### src/rtl/mmio_input_port.sv
// rtl/mmio_input_port.sv - memory-mapped debounced input port with edge flags, event counter and irq
module mmio_input_port #(
  parameter int          WIDTH    = 9,
  parameter logic [31:0] BASE     = 32'h0000_0100,
  parameter int          DEBOUNCE = 16,
  parameter int          CNTW     = 16
) (
  input  logic             clk,
  input  logic             rst,
  input  logic             we,
  input  logic [31:0]      addr,
  input  logic [31:0]      wd,
  output logic [31:0]      rd,
  output logic             hit,
  input  logic [WIDTH-1:0] entradas,
  output logic             irq
);

  // Debounce counters only need to reach DEBOUNCE-1; keep at least one bit.
  localparam int            DW    = (DEBOUNCE > 1) ? $clog2(DEBOUNCE) : 1;
  localparam logic [DW-1:0] DLAST = DW'(DEBOUNCE - 1);

  localparam logic [2:0] OFF_DATA   = 3'd0;
  localparam logic [2:0] OFF_EDGE   = 3'd1;
  localparam logic [2:0] OFF_MASK   = 3'd2;
  localparam logic [2:0] OFF_STATUS = 3'd3;
  localparam logic [2:0] OFF_CNT    = 3'd4;

  logic [WIDTH-1:0] sync1;
  logic [WIDTH-1:0] sync2;
  logic [WIDTH-1:0] stable;
  logic [DW-1:0]    dcnt [WIDTH];
  logic [WIDTH-1:0] edge_flags;
  logic [WIDTH-1:0] mask;
  logic [CNTW-1:0]  cnt;

  logic [WIDTH-1:0] accept;
  logic [WIDTH-1:0] rise;
  logic [2:0]       off;
  logic             wr;
  logic             wr_edge;
  logic             wr_mask;
  logic             wr_cnt;
  logic             unused_ok;

  // Byte offset bits and the upper write-data bits carry no meaning here.
  assign unused_ok = &{1'b0, addr[1:0], wd};

  assign hit     = (addr[31:5] == BASE[31:5]);
  assign off     = addr[4:2];
  assign wr      = we & hit;
  assign wr_edge = wr && (off == OFF_EDGE);
  assign wr_mask = wr && (off == OFF_MASK);
  assign wr_cnt  = wr && (off == OFF_CNT);

  assign irq = |(edge_flags & mask);

  // A bit is accepted once it has disagreed with the debounced value for DEBOUNCE edges.
  always_comb begin
    accept = '0;
    for (int i = 0; i < WIDTH; i++) begin
      accept[i] = (sync2[i] != stable[i]) && (dcnt[i] == DLAST);
    end
  end

  // Only accepts toward 1 count as rising edges; falling accepts are silent.
  assign rise = accept & sync2;

  // Two-flop synchronizer for the asynchronous inputs.
  always_ff @(posedge clk or posedge rst) begin
    if (rst) begin
      sync1 <= '0;
      sync2 <= '0;
    end else begin
      sync1 <= entradas;
      sync2 <= sync1;
    end
  end

  // Per-bit debounce counters and the accepted (stable) input value.
  always_ff @(posedge clk or posedge rst) begin
    if (rst) begin
      stable <= '0;
      for (int i = 0; i < WIDTH; i++) dcnt[i] <= '0;
    end else begin
      stable <= stable ^ accept;
      for (int i = 0; i < WIDTH; i++) begin
        if ((sync2[i] == stable[i]) || accept[i]) dcnt[i] <= '0;
        else                                      dcnt[i] <= dcnt[i] + DW'(1);
      end
    end
  end

  // Sticky rise flags; a new rise beats a write-1-to-clear on the same edge.
  always_ff @(posedge clk or posedge rst) begin
    if (rst) edge_flags <= '0;
    else     edge_flags <= rise | (edge_flags & ~(wr_edge ? wd[WIDTH-1:0] : '0));
  end

  // Interrupt/count enable mask.
  always_ff @(posedge clk or posedge rst) begin
    if (rst)          mask <= '0;
    else if (wr_mask) mask <= wd[WIDTH-1:0];
  end

  // Event counter: one count per edge with any enabled rise; a write clears and wins.
  always_ff @(posedge clk or posedge rst) begin
    if (rst)                 cnt <= '0;
    else if (wr_cnt)         cnt <= '0;
    else if (|(rise & mask)) cnt <= cnt + CNTW'(1);
  end

  // Read mux, purely combinational with no side effects.
  always_comb begin
    rd = '0;
    if (hit) begin
      case (off)
        OFF_DATA:   rd[WIDTH-1:0] = stable;
        OFF_EDGE:   rd[WIDTH-1:0] = edge_flags;
        OFF_MASK:   rd[WIDTH-1:0] = mask;
        OFF_STATUS: rd[1:0]       = {|stable, irq};
        OFF_CNT:    rd[CNTW-1:0]  = cnt;
        default:    rd            = '0;
      endcase
    end
  end

endmodule

### config.mk
export PLATFORM = ihp-sg13g2
export DESIGN_NAME = mmio_input_port
export DESIGN_NICKNAME = d
export VERILOG_FILES = /design/src/rtl/mmio_input_port.sv
export SDC_FILE = /design/constraint.sdc
export NUM_CORES = 1
export LEC_CHECK = 0
export BUFFER_PORTS_ARGS = -buffer_cell sg13g2_buf_2
export CELL_PAD_IN_SITES_DETAIL_PLACEMENT = 2
export CELL_PAD_IN_SITES_GLOBAL_PLACEMENT = 2
export CORE_UTILIZATION = 37
export CTS_CLUSTER_SIZE = 7
export DETAILED_ROUTE_END_ITERATION = 8
export HOLD_SLACK_MARGIN = 0.12
export PLACE_DENSITY = 0.85
export SLEW_MARGIN = 5
export SYNTH_ARGS = -nofsm -noshare
export SYNTH_HDL_FRONTEND = slang
export SYNTH_SLANG_ARGS = --single-unit
### constraint.sdc
create_clock -name clk -period 3.4 [get_ports clk]
set_input_delay 0.85 -clock clk [delete_from_list [all_inputs] [get_ports clk]]
set_output_delay 0.85 -clock clk [all_outputs]
set_load 0.01 [all_outputs]
### ihp-sg13g2_excerpts/config.mk
# Excerpt of ihp-sg13g2/config.mk
# A value set with ?= is a default, which the design's own settings replace.
export DONT_USE_CELLS += \
sg13g2_lgcp_1 \
sg13g2_sighold \
sg13g2_slgcp_1 \
sg13g2_dfrbp_2
export IO_PLACER_V ?= Metal2
export IO_PLACER_H ?= Metal3
export CORE_MARGIN ?= 17.5
export PLACE_DENSITY ?= 0.65
export MIN_ROUTING_LAYER    ?= Metal2
export MAX_ROUTING_LAYER    ?= Metal5
### ihp-sg13g2_excerpts/tech.lef
# Excerpt of ihp-sg13g2/lef/sg13g2_tech.lef
LAYER Metal1
  TYPE ROUTING ;
  DIRECTION HORIZONTAL ;
  PITCH 0.42 ;
  WIDTH 0.16 ;
END Metal1
LAYER Metal2
  TYPE ROUTING ;
  DIRECTION VERTICAL ;
  PITCH 0.48 ;
  WIDTH 0.20 ;
END Metal2
LAYER Metal3
  TYPE ROUTING ;
  DIRECTION HORIZONTAL ;
  PITCH 0.42 ;
  WIDTH 0.20 ;
END Metal3
LAYER Metal4
  TYPE ROUTING ;
  DIRECTION VERTICAL ;
  PITCH 0.48 ;
  WIDTH 0.20 ;
END Metal4
LAYER Metal5
  TYPE ROUTING ;
  DIRECTION HORIZONTAL ;
  PITCH 0.42 ;
  WIDTH 0.20 ;
END Metal5
# Excerpt of ihp-sg13g2/lef/sg13g2_stdcell.lef
SITE CoreSite
  CLASS CORE ;
  SIZE 0.48 BY 3.78 ;
END CoreSite
### ihp-sg13g2_excerpts/setRC.tcl
# Excerpt of ihp-sg13g2/setRC.tcl
# Resistance in kohm and capacitance in pF, per um of wire. Final timing uses extracted values instead.
set_layer_rc -layer Metal2 -resistance 2.53519E-03 -capacitance 1.69121E-04
set_layer_rc -layer Metal3 -resistance 1.54329E-03 -capacitance 1.82832E-04
set_layer_rc -layer Metal4 -resistance 6.31424E-04 -capacitance 1.66454E-04
set_layer_rc -layer Metal5 -resistance 6.84051E-04 -capacitance 8.57431E-05
set_wire_rc -signal -resistance 2.07259E-03 -capacitance 1.73072E-04
set_wire_rc -clock -resistance 2.48603E-03 -capacitance 1.44812E-04
### ihp-sg13g2_excerpts/cells.lib
/* Parts of the Liberty data used for synthesis and timing (excerpt, values as in the source). It
   holds, for a selection of cell families, the type with the most total area after synthesis of the
   first run. It also covers part of the worst setup path after synthesis of the first run. Some of
   that path's arcs have their delay table, with only the index points near the path's slews and
   loads. Further tables are examples, with their first few index points only. Everything else is
   left out. */
/* ihp-sg13g2/lib/sg13g2_stdcell_typ_1p20V_25C.lib */
library (sg13g2_stdcell_typ_1p20V_25C) {
  delay_model : table_lookup;
  capacitive_load_unit (1,pf);
  leakage_power_unit : "1pW";
  time_unit : "1ns";
  voltage_unit : "1V";
  nom_temperature : 25;
  nom_voltage : 1.2;
  operating_conditions (sg13g2_stdcell_typ_1p20V_25C) {
    process : 1;
    temperature : 25;
    voltage : 1.2;
  }
  power_lut_template (POWER_7x7ds1) {
    variable_1 : input_transition_time;
    variable_2 : total_output_net_capacitance;
  }
  lu_table_template (TIMING_DELAY_7x7ds1) {
    variable_1 : input_net_transition;
    variable_2 : total_output_net_capacitance;
  }
  power_lut_template (passive_POWER_7x1ds1) {
    variable_1 : input_transition_time;
  }
  cell (sg13g2_and2_1) {
    area : 9.072;
    pin (X) {
      direction : "output";
      function : "(A*B)";
      max_capacitance : 0.3;
      timing () {
        related_pin : "B";
        timing_sense : positive_unate;
        timing_type : combinational;
        cell_rise (TIMING_DELAY_7x7ds1) {
          index_1 ("0.0186, 0.0966");
          index_2 ("0.001, 0.0234");
          values ( \
            "0.0708644, 0.139707", \
            "0.101782, 0.171414" \
          );
        }
      }
    }
    pin (A) {
      direction : "input";
      capacitance : 0.00254256;
    }
    pin (B) {
      direction : "input";
      capacitance : 0.00253612;
    }
  }
  cell (sg13g2_and3_1) {
    area : 12.7008;
    pin (X) {
      direction : "output";
      function : "(A*B*C)";
      max_capacitance : 0.3;
      timing () {
        related_pin : "C";
        timing_sense : positive_unate;
        timing_type : combinational;
        cell_rise (TIMING_DELAY_7x7ds1) {
          index_1 ("0.0186, 0.0966, 0.174");
          index_2 ("0.001, 0.0234");
          values ( \
            "0.102966, 0.178324", \
            "0.132, 0.208011", \
            "0.152779, 0.230248" \
          );
        }
      }
    }
    pin (A) {
      direction : "input";
      capacitance : 0.00253572;
    }
    pin (B) {
      direction : "input";
      capacitance : 0.00251441;
    }
    pin (C) {
      direction : "input";
      capacitance : 0.00252248;
    }
  }
  cell (sg13g2_buf_8) {
    area : 23.5872;
    pin (X) {
      direction : "output";
      function : "A";
      max_capacitance : 2.4;
      timing () {
        related_pin : "A";
        timing_sense : positive_unate;
        timing_type : combinational;
        cell_fall (TIMING_DELAY_7x7ds1) {
          index_1 ("0.0186, 0.0966");
          index_2 ("0.001, 0.1872");
          values ( \
            "0.0630408, 0.128584", \
            "0.100198, 0.166951" \
          );
        }
      }
    }
    pin (A) {
      direction : "input";
      capacitance : 0.00856578;
    }
  }
  cell (sg13g2_dfrbpq_1) {
    area : 48.9888;
    cell_leakage_power : 510.516;
    pin (Q) {
      direction : "output";
      function : "IQ";
      max_capacitance : 0.3;
    }
    pin (CLK) {
      direction : "input";
      capacitance : 0.00276968;
      internal_power () {
        rise_power (passive_POWER_7x1ds1) {
          index_1 ("0.0186, 0.0966, 0.174");
          values ( \
            "0.0110468, 0.0106605, 0.0106869" \
          );
        }
      }
    }
    pin (D) {
      direction : "input";
      capacitance : 0.00141962;
    }
    pin (RESET_B) {
      direction : "input";
      capacitance : 0.00508666;
    }
    ff (IQ,IQN) {
      clear : "RESET_B'";
      clocked_on : "CLK";
      next_state : "D";
    }
  }
  cell (sg13g2_inv_8) {
    area : 18.144;
    pin (Y) {
      direction : "output";
      function : "!(A)";
      max_capacitance : 2.4;
      timing () {
        related_pin : "A";
        timing_sense : negative_unate;
        timing_type : combinational;
        cell_rise (TIMING_DELAY_7x7ds1) {
          index_1 ("0.0186, 0.0966");
          index_2 ("0.001, 0.1872, 0.312");
          values ( \
            "0.0163317, 0.0846279, 0.12808", \
            "0.0300496, 0.127015, 0.172225" \
          );
        }
      }
    }
    pin (A) {
      direction : "input";
      capacitance : 0.0224507;
    }
  }
  cell (sg13g2_mux2_1) {
    area : 18.144;
    cell_leakage_power : 246.339;
    pin (X) {
      direction : "output";
      function : "(!S*A0)+(S*A1)";
      max_capacitance : 0.3;
    }
    pin (A0) {
      direction : "input";
      capacitance : 0.00278055;
    }
    pin (A1) {
      direction : "input";
      capacitance : 0.00288461;
    }
    pin (S) {
      direction : "input";
      capacitance : 0.00505031;
    }
  }
  cell (sg13g2_nand4_1) {
    area : 10.8864;
    pin (Y) {
      direction : "output";
      function : "!(A*B*C*D)";
      max_capacitance : 0.3;
      timing () {
        related_pin : "D";
        timing_sense : negative_unate;
        timing_type : combinational;
        cell_fall (TIMING_DELAY_7x7ds1) {
          index_1 ("0.0186, 0.0966");
          index_2 ("0.001, 0.0234");
          values ( \
            "0.0829563, 0.26089", \
            "0.108794, 0.289985" \
          );
        }
      }
    }
    pin (A) {
      direction : "input";
      capacitance : 0.00287103;
    }
    pin (B) {
      direction : "input";
      capacitance : 0.00301034;
    }
    pin (C) {
      direction : "input";
      capacitance : 0.00302907;
    }
    pin (D) {
      direction : "input";
      capacitance : 0.00299934;
    }
  }
  cell (sg13g2_nor2_1) {
    area : 7.2576;
    cell_leakage_power : 82.9235;
    pin (Y) {
      direction : "output";
      function : "!(A+B)";
      max_capacitance : 0.3;
      internal_power () {
        related_pin : "B";
        rise_power (POWER_7x7ds1) {
          index_1 ("0.0186, 0.0966, 0.174");
          index_2 ("0.001, 0.0234, 0.039");
          values ( \
            "0.00214703, 0.00254861, 0.00255102", \
            "0.00206685, 0.00230515, 0.00233929", \
            "0.00221496, 0.00228389, 0.00230219" \
          );
        }
      }
    }
    pin (A) {
      direction : "input";
      capacitance : 0.00304068;
    }
    pin (B) {
      direction : "input";
      capacitance : 0.00291906;
    }
  }
  cell (sg13g2_nor4_2) {
    area : 21.7728;
    pin (Y) {
      direction : "output";
      function : "!(A+B+C+D)";
      max_capacitance : 0.6;
      timing () {
        related_pin : "A";
        timing_sense : negative_unate;
        timing_type : combinational;
        cell_rise (TIMING_DELAY_7x7ds1) {
          index_1 ("0.0186, 0.0966");
          index_2 ("0.001, 0.0468");
          values ( \
            "0.111204, 0.386114", \
            "0.13666, 0.41212" \
          );
        }
      }
    }
    pin (A) {
      direction : "input";
      capacitance : 0.00575888;
    }
    pin (B) {
      direction : "input";
      capacitance : 0.00571716;
    }
    pin (C) {
      direction : "input";
      capacitance : 0.00567206;
    }
    pin (D) {
      direction : "input";
      capacitance : 0.00553397;
    }
  }
  cell (sg13g2_or4_1) {
    area : 14.5152;
    pin (X) {
      direction : "output";
      function : "(A+B+C+D)";
      max_capacitance : 0.3;
      timing () {
        related_pin : "B";
        timing_sense : positive_unate;
        timing_type : combinational;
        cell_fall (TIMING_DELAY_7x7ds1) {
          index_1 ("0.0966, 0.174");
          index_2 ("0.001, 0.0234");
          values ( \
            "0.207851, 0.294941", \
            "0.227657, 0.315357" \
          );
        }
      }
    }
    pin (A) {
      direction : "input";
      capacitance : 0.00258785;
    }
    pin (B) {
      direction : "input";
      capacitance : 0.00249715;
    }
    pin (C) {
      direction : "input";
      capacitance : 0.00246439;
    }
    pin (D) {
      direction : "input";
      capacitance : 0.00238229;
    }
  }
}
[Use of the excerpt's cells after synthesis of the first run]
Cells by type
  dfrbpq_1: count 97, total area 4751.9 µm²
  nor2_1: count 66, total area 479.0 µm²
  mux2_1: count 19, total area 344.7 µm²
  nand4_1: count 13, total area 141.5 µm²
  and2_1: count 12, total area 108.9 µm²
  buf_8: count 3, total area 70.8 µm²
  or4_1: count 2, total area 29.0 µm²
  and3_1: count 2, total area 25.4 µm²
  nor4_2: count 1, total area 21.8 µm²
  inv_8: count 1, total area 18.1 µm²
  other types (25): count 263, total area 2590.5 µm²
  total: count 479, total area 8581.6 µm²

[Slew, load and delay along the worst setup path after synthesis of the first run]
No wires, ideal clock.
Launch
  kind: input -> output
  arrival at the input port: 0.8500 ns
Arcs
  nor4_2: pins A -> Y, transitions fall -> rise, slew at the input 0.0000 ns, fanout 1, load 0.0031 pF, cell delay 0.1179 ns, output arrival 0.9679 ns
  nand4_1: pins D -> Y, transitions rise -> fall, slew at the input 0.0886 ns, fanout 3, load 0.0079 pF, cell delay 0.1622 ns, output arrival 1.1300 ns
  or4_1: pins B -> X, transitions fall -> fall, slew at the input 0.1254 ns, fanout 1, load 0.0084 pF, cell delay 0.2441 ns, output arrival 1.3742 ns
  buf_8: pins A -> X, transitions fall -> fall, slew at the input 0.0597 ns, fanout 9, load 0.0466 pF, cell delay 0.0988 ns, output arrival 1.4730 ns
  inv_8: pins A -> Y, transitions fall -> rise, slew at the input 0.0340 ns, fanout 7, load 0.0259 pF, cell delay 0.0289 ns, output arrival 1.5019 ns
  and3_1: pins C -> X, transitions rise -> rise, slew at the input 0.0236 ns, fanout 1, load 0.0023 pF, cell delay 0.1092 ns, output arrival 1.6111 ns
  buf_1: pins A -> X, transitions rise -> rise, slew at the input 0.0304 ns, fanout 6, load 0.0155 pF, cell delay 0.0974 ns, output arrival 1.7085 ns
  and2_1: pins B -> X, transitions rise -> rise, slew at the input 0.0727 ns, fanout 1, load 0.0100 pF, cell delay 0.1202 ns, output arrival 1.8286 ns
End of the path
  arrival: 1.8286 ns
  required time: 2.5500 ns
  setup slack: 0.7214 ns

==> metrics, run 1 <==
sequential share of power=57.2%; fin util=44.6%; #FFs+latches synth=97; largest net degree at the start of global routing=17; WHS Path Cells=0; tap cells=0; Synth area leader=dfrbpq_1; vias in the first global route=3965; outcome=complete, but fails checks; ranking of synthesized cells by area=dfrbpq_1, nor2_1, mux2_1; worst endpoint data arrival time=2080 ps; Netlist cell types=35; clock share of power=39.3%; CTS Hold Buffers Added=0; max incr delay on CP=330 ps; IO buf count=68; Post-Syn Area=0.00858 mm²; syn_area_per_cell=17.9 µm²; startpoint types=input pin; Clock transition at path regs=30 ps; CP required=2550 ps; Core ar.=0.0224 mm²; RePlAce Congestion=0.482; worst-skew pair later-pin latency=300 ps; Commonest cells post-synth=dfrbpq_1, nor2_1, o21ai_1; I/O pins=110; Detail Placement HPWL=13.5 mm; CP Capture Type=primary output; unrepaired setup endpoints after global routing=no; Die X=187 µm; Comb pwr share=3.5%; wire length per cell=30.5 µm; sw power=0.000439 W; Die H=187 µm; final hold violation count=0; die area=0.0351 mm²; Setup TNS Final=0 ps; final net count=646; max-fanout violation count=1; max_slew headroom=78.2%; Site Rows=39; wirelength, routed=17.8 mm; starting DRC count in detailed routing=151; vias=3656; Post-Synthesis Cells=479; top-count cell post-synth=dfrbpq_1; worst hold margin=192 ps; violated checks=fanout limit; max_cap viols=0; Setup Crit Path Kind=in2out; max-slew violation count=0; CP cell instances=buf_2 -> nor4_2 -> nand4_1 -> or4_1 -> buf_1 -> nor2_1 -> buf_2; Post-CTS Setup Inserts=0; P&R area growth vs syn=16.1%; clock period minus worst slack=2930 ps; CTS root buf=buf_8; TritonCTS clock tree=done; antenna cells=0; Starting Density=38.4%; gr usage total=6.89%; Resize count post-CTS=0; Switching Share=16.0%; Most used DFF post-synth=dfrbpq_1; Final setup viols=0; Crit-path slowest cell=or4_1; total grt overflow=0; H-tree lvl count=4; Internal Power=0.00231 W; Antenna Nets Post-Route=0; Reg2Reg Depth=7; Placement Cell Area=0.00913 mm²; first-pass GRT wire length=28.0 mm; Crit path top cell by count=buf_2; peak supply drop=0.00827 V; clk sinks=97; antenna violations before repair=0; clock tree buffer depth=2; drc violations=0; post-synth top area share=55.4%; Final Cycle Share=86.1%; Power Dens Cells=276 mW/mm²; vias per cell=6.27; skew final=5.82 ps; Min-Delay Path Class=reg2reg; layout cell share with drive strength beyond 1=15.8%; FMAX=341 MHz; final instance area=0.00996 mm²; Leakage=820 nW; crit-path max FO=8; Worst Tran Pin Value=547 ps; synth warn=1; total CTS buffers=17; Seq/Total Area, Yosys=55.4%; TritonRoute pass-1 iters=4
==> stage by stage <==
step                setup slack (ps)  total power [W]  std cells
global placement                 498          0.00167        551
finish                           472          0.00275        583
global route                     373          0.00282        583
CTS                              463          0.00276        583
detailed placement               466          0.00168        551
floorplan                        671          0.00164        494
==> power groups by stage <==
stage               Combinational, W  Sequential (W)  Clock [W]
finish                     0.0000951         0.00157    0.00108
global route                0.000107         0.00157    0.00114
CTS                        0.0000952         0.00157    0.00110
detailed placement         0.0000936         0.00158          0
global placement           0.0000894         0.00158          0
floorplan                  0.0000574         0.00158          0
==> final timing paths <==
| check | start | endpoint | slack (ps) |
|---|---|---|---|
| worst max-delay path | addr[12] | rd[5] | 470 |
| worst min-delay path | sync1[2]$_DFF_PP0_ | sync2[2]$_DFF_PP0_ | 190 |
| worst max register to register | dcnt[12]$_DFF_PP0_ | cnt[2]$_DFFE_PP0P_ | 1730 |
| worst min register to register | sync1[2]$_DFF_PP0_ | sync2[2]$_DFF_PP0_ | 190 |
| max in group asynchronous | rst | dcnt[35]$_DFF_PP0_ | 1760 |
| min in group asynchronous | rst | dcnt[15]$_DFF_PP0_ | 900 |
==> area by class of cell <==
| class | count | area [µm²] |
|---|---|---|
| Multi-Input combinational cell | 324 | 3330 |
| Timing Repair Buffer | 94 | 809 |
| Clock buffer | 17 | 749 |
| Clock inverter | 15 | 81.6 |
| Fill cell | 1424 | 12400 |
| Tie cell | 16 | 116 |
| Inverter | 20 | 123 |
| Sequential cell | 97 | 4750 |
==> cell families (layout without fill, tap and decap cells) <==
logic type      after synthesis  in the layout  share of synthesized area, %
compound gates               77             77                          8.98
mux                          19             19                          4.02
buf+inv                      57            146                          5.73
flops                        97             97                          55.4
other cells                   1             16                        0.0846
xor+xnor                     36             36                          6.09
simple gates                192            192                          19.7
==> flip-flops by register name, indices dropped and copies added (netlist names) <==
| signal | count |
|---|---|
| dcnt | 36 |
| cnt | 16 |
| edge_flags | 9 |
| mask | 9 |
| stable | 9 |
| sync1 | 9 |
| sync2 | 9 |
==> critical path, delay by kind of cell <==
kind | cells | cell delay (ps)
buf+inv | 3 | 380
simple gates | 4 | 840
==> per-layer routing <==
metal / GRT usage, % / wire length (µm)
Metal2: 19.0 / 10500
Metal3: 9.56 / 6970
Metal4: 0.101 / 325
Metal5: 0 / 0
==> cell usage in the layout (no fill, tap or decap), types with 2 or more instances in the layout <==
cell type and count:
nor4_1 12, inv_1 33, nand3_1 18, nor2_1 66, a22oi_1 13, nand2b_1 8, and2_1 12, nand3b_1 4
a21o_1 9, xnor2_1 18, dfrbpq_1 97, and4_1 3, nand2_1 32, buf_1 24, nand4_1 13, a221oi_1 3
and3_1 2, buf_2 70, buf_16 16, nor3_1 12, a21oi_1 15, or3_1 3, tielo 16, or4_1 2
o21ai_1 37, or2_1 2, xor2_1 18, mux2_1 19
(Power assumes the default switching activity.)
==> inputs of run 2 (changes only) <==
Settings changed: CORE_MARGIN set to 20.
==> run 2 against run 1 <==
The run still ends with fanout limit unresolved; cell area about the same; global-route usage up 0.13 points; worst setup slack worse by 3.9 ps; hold slack about the same; critical endpoint unchanged.
==> metrics, run 2 (synthesized netlist as in run 1, its figures left out) <==
final net count=647; Worst Tran Pin Value=473 ps; drc violations=0; IO buf count=68; wirelength, routed=18.9 mm; Clock transition at path regs=30 ps; gr usage total=7.02%; Largest regs=dcnt x36, cnt x16; fillers=1423; antenna violations before repair=0; RePlAce Congestion=0.497; WHS Path Cells=0; Core ar.=0.0224 mm²; worst hold margin=192 ps; total grt overflow=0; Biggest register=dcnt; vias=3732; fin util=44.6%; CP Capture Type=primary output; die area=0.0370 mm²; Detail Placement HPWL=14.5 mm; outcome=complete, but fails checks; Final Cycle Share=86.2%; wire length per cell=32.4 µm; Leakage=821 nW; total CTS buffers=17; first-pass GRT wire length=29.0 mm; placed cells=552; Power Dens Cells=275 mW/mm²; Post-CTS Setup Inserts=0; clk sinks=97; r2r setup slk=1610 ps; max-fanout violation count=1; unrepaired setup endpoints after global routing=no; number of flip-flops under the largest register name=36; CTS Hold Buffers Added=0; layout cell share with drive strength beyond 1=15.6%; most frequent cells in the layout=dfrbpq_1, buf_2, nor2_1; Min-Delay Path Class=reg2reg; Die H=192 µm; Hold Path End=sync2[6]$_DFF_PP0_; largest net degree at the start of global routing=17; Reg2Reg Depth=9; CP required=2550 ps; Final setup viols=0; violated checks=fanout limit; max-slew violation count=0; max_cap viols=0; TritonRoute pass-1 iters=4; starting DRC count in detailed routing=227; Site Rows=39; Setup Crit Path Kind=in2out; most common cell after layout, fill and taps aside=dfrbpq_1; skew final=4.00 ps; I/O pins=110; antenna cells=0; hold_sp=sync1[6]$_DFF_PP0_; Setup TNS Final=0 ps; peak supply drop=0.00473 V; crit-path max FO=8; Die X=192 µm; max_slew headroom=81.1%; final hold violation count=0; CTS root buf=buf_8; setup ws final=468 ps; worst-skew pair later-pin latency=300 ps; startpoint types=input pin; H-tree lvl count=4; P&R area growth vs syn=16.2%; vias in the first global route=4019; reg2reg end=cnt[6]$_DFFE_PP0P_; tap cells=0; Antenna Nets Post-Route=0; FMAX=341 MHz; Starting Density=38.4%; Resize count post-CTS=0; r2r startpoint=dcnt[28]$_DFF_PP0_; clock tree buffer depth=2; TritonCTS clock tree=done; setup slack after placement=446 ps; worst endpoint data arrival time=2080 ps; clock period minus worst slack=2930 ps; vias per cell=6.39; non-filler cells, final=584
==> run 2: cell types whose count changed in the layout (fill, tap and decap cells not counted) <==
cell / previous run / this run
buf_1: 24 / 26
buf_2: 70 / 69
==> run 2: worst max-delay path, cell delays in order <==
cell	delay, ps
buf_2	60
nor4_2	130
nand4_1	210
or4_1	330
buf_1	210
nor2_1	160
buf_2	130
==> run 2: report_power, final <==
| part | internal (W) | switching (W) |
|---|---|---|
| Clock | 0.000718 | 0.000351 |
| Sequential | 0.00155 | 0.0000215 |
| Combinational | 0.0000405 | 0.0000559 |
==> run 2: final cells by class <==
| cell class | count | area, µm² | share of cell area [%] |
|---|---|---|---|
| inverter | 20 | 123 | 1.24 |
| clock inverter | 15 | 81.6 | 0.819 |
| tie | 16 | 116 | 1.16 |
| clock buffer | 17 | 749 | 7.52 |
| timing repair buffer | 95 | 815 | 8.17 |
| sequential | 97 | 4750 | 47.7 |
| multi-input combinational | 324 | 3330 | 33.4 |
==> run 2: stage by stage <==
| stage | cell area, µm² | total power (W) |
|---|---|---|
| 6_report | 9970 | 0.00274 |
| 5_1_grt | 9970 | 0.00281 |
| 4_1_cts | 9970 | 0.00275 |
| 3_5_place_dp | 9140 | 0.00168 |
| 3_3_place_gp | 9140 | 0.00167 |
| 2_1_floorplan | 8690 | 0.00164 |
==> run 2: layer usage <==
layer	vias to the layer above	routed length, µm	GRT usage [%]
Metal1	1901	-	-
Metal4	0	245	0.0244
Metal3	48	7120	9.39
Metal5	-	0	0
Metal2	1783	11500	19.9
==> run 2: how the worst max path moves through the flow <==
stage | from | endpoint | slack, ps | depth (start not counted)
floorplan | rst | cnt[0]$_DFFE_PP0P_ | 670 | 1
global placement | addr[12] | rd[5] | 510 | 7
detailed placement | addr[12] | rd[3] | 450 | 7
CTS | addr[12] | rd[3] | 450 | 7
global route | addr[12] | rd[3] | 380 | 7
finish | addr[12] | rd[5] | 470 | 7
==> inputs of run 3 (changes only) <==
Settings changed: CORE_UTILIZATION 37 to 39, PLACE_DENSITY 0.85 to 0.89.
Clock period 3.4 ns to 3.8 ns, I/O delays scaled along.
==> run 3 against run 2 <==
The flow still finishes with violations (fanout limit); count of clock-buffer cells in the layout is the same; flip-flop and latch count is the same; cell area is essentially flat; sequential share of layout area is essentially flat.
==> metrics, run 3 (synthesized netlist as in run 1, its figures left out) <==
clock period minus worst slack=3080 ps; fin util=46.9%; Metal4 WL=496 µm; clk sinks=97; clock tree buffer depth=2; Largest regs=dcnt x36, cnt x16; drc violations=0; r2r setup slk=1980 ps; Final Power=0.00245 W; Metal4 GRT Util=0%; crit-path max FO=8; reg2reg end=cnt[8]$_DFFE_PP0P_; worst endpoint data arrival time=2130 ps; RePlAce Congestion=0.517; total grt overflow=0; Detail Placement HPWL=14.1 mm; Leakage=754 nW; Power Dens Cells=246 mW/mm²; Clock transition at path regs=30 ps; number of flip-flops under the largest register name=36; violated checks=fanout limit; FMAX=324 MHz; max-slew violation count=0; die area=0.0355 mm²; fillers=1332; tap cells=0; layout cell share with drive strength beyond 1=15.4%; Final setup viols=0; H-tree lvl count=4; Metal2 wire length=11.1 mm; Site Rows=38; unrepaired setup endpoints after global routing=no; hold_sp=sync1[5]$_DFF_PP0_; max_cap viols=0; most common cell after layout, fill and taps aside=dfrbpq_1; Die X=188 µm; I/O pins=110; largest net degree at the start of global routing=17; CTS root buf=buf_8; Die H=188 µm; worst hold margin=192 ps; final net count=647; IO buf count=68; TritonCTS clock tree=done; Worst Tran Pin Value=499 ps; max-fanout violation count=1; max_slew headroom=80.1%; Biggest register=dcnt; worst-skew pair later-pin latency=300 ps; setup slack after placement=686 ps; wirelength, routed=18.7 mm; gr usage total=7.22%; vias per cell=6.44; startpoint types=input pin; skew final=13.0 ps; most used routing layer=Metal2; outcome=complete, but fails checks; P&R area growth vs syn=16.1%; CP Capture Type=primary output; vias=3761; CP required=2850 ps; vias in the first global route=4086; r2r startpoint=dcnt[24]$_DFF_PP0_; Resize count post-CTS=0; Setup Crit Path Kind=in2out; Core ar.=0.0212 mm²; Metal3 usage=9.78%; peak supply drop=0.00652 V; WL Metal3=7.12 mm; Starting Density=40.4%; Reg2Reg Depth=9; CTS Hold Buffers Added=0; Post-CTS Setup Inserts=0; Antenna Nets Post-Route=0; CP Launch Point=addr[12]; wire length per cell=32.0 µm; setup ws final=716 ps; starting DRC count in detailed routing=201; final hold violation count=0; antenna cells=0; Final Cycle Share=81.1%; first-pass GRT wire length=29.4 mm; Min-Delay Path Class=reg2reg; most frequent cells in the layout=dfrbpq_1, buf_2, nor2_1; antenna violations before repair=0; Setup TNS Final=0 ps; worst setup path endpoint=rd[5]; TritonRoute pass-1 iters=4; total CTS buffers=17; grt Metal2 use=20.3%
run 3: layout make-up:
cell class / instances / area [µm²] / share of cell area [%]
clock inverters: 15 / 81.6 / 0.819
clock buffers: 17 / 749 / 7.52
flip-flops and latches: 97 / 4750 / 47.7
tie cells: 16 / 116 / 1.17
repair buffers: 95 / 813 / 8.16
inverters: 20 / 123 / 1.24
multi-input cells: 324 / 3330 / 33.4
run 3: power breakdown:
| group | internal (W) | switching [W] | total [W] |
|---|---|---|---|
| clock | 0.000642 | 0.000314 | 0.000957 |
| combinational | 0.0000360 | 0.0000506 | 0.0000866 |
| sequential | 0.00139 | 0.0000198 | 0.00141 |
run 3: worst max-delay path, stage by stage:
cell and delay (ps):
buf_2 60, nor4_2 130, nand4_1 200, or4_1 330
buf_1 190, nor2_1 150, buf_2 120
run 3: how the worst min path moves through the flow:
stage                                     to  depth (start not counted)
after floorplan           sync2[0]$_DFF_PP0_                          0
after global placement    sync2[3]$_DFF_PP0_                          0
after detailed placement  sync2[5]$_DFF_PP0_                          0
after CTS                 sync2[4]$_DFF_PP0_                          0
after global routing      sync2[5]$_DFF_PP0_                          0
final                     sync2[5]$_DFF_PP0_                          0
run 3: layer usage:
metal | share of wire [%] | up-vias
Metal2 | 59 | 1790
Metal3 | 38 | 78
Metal1 | - | 1893
Metal4 | 2.7 | 0
Metal5 | 0 | -
run 3: stage by stage:
step	instance area, µm²	std cells
after floorplan	8690	494
after global placement	9140	552
after detailed placement	9140	552
after CTS	9970	584
after global routing	9970	584
final	9970	584
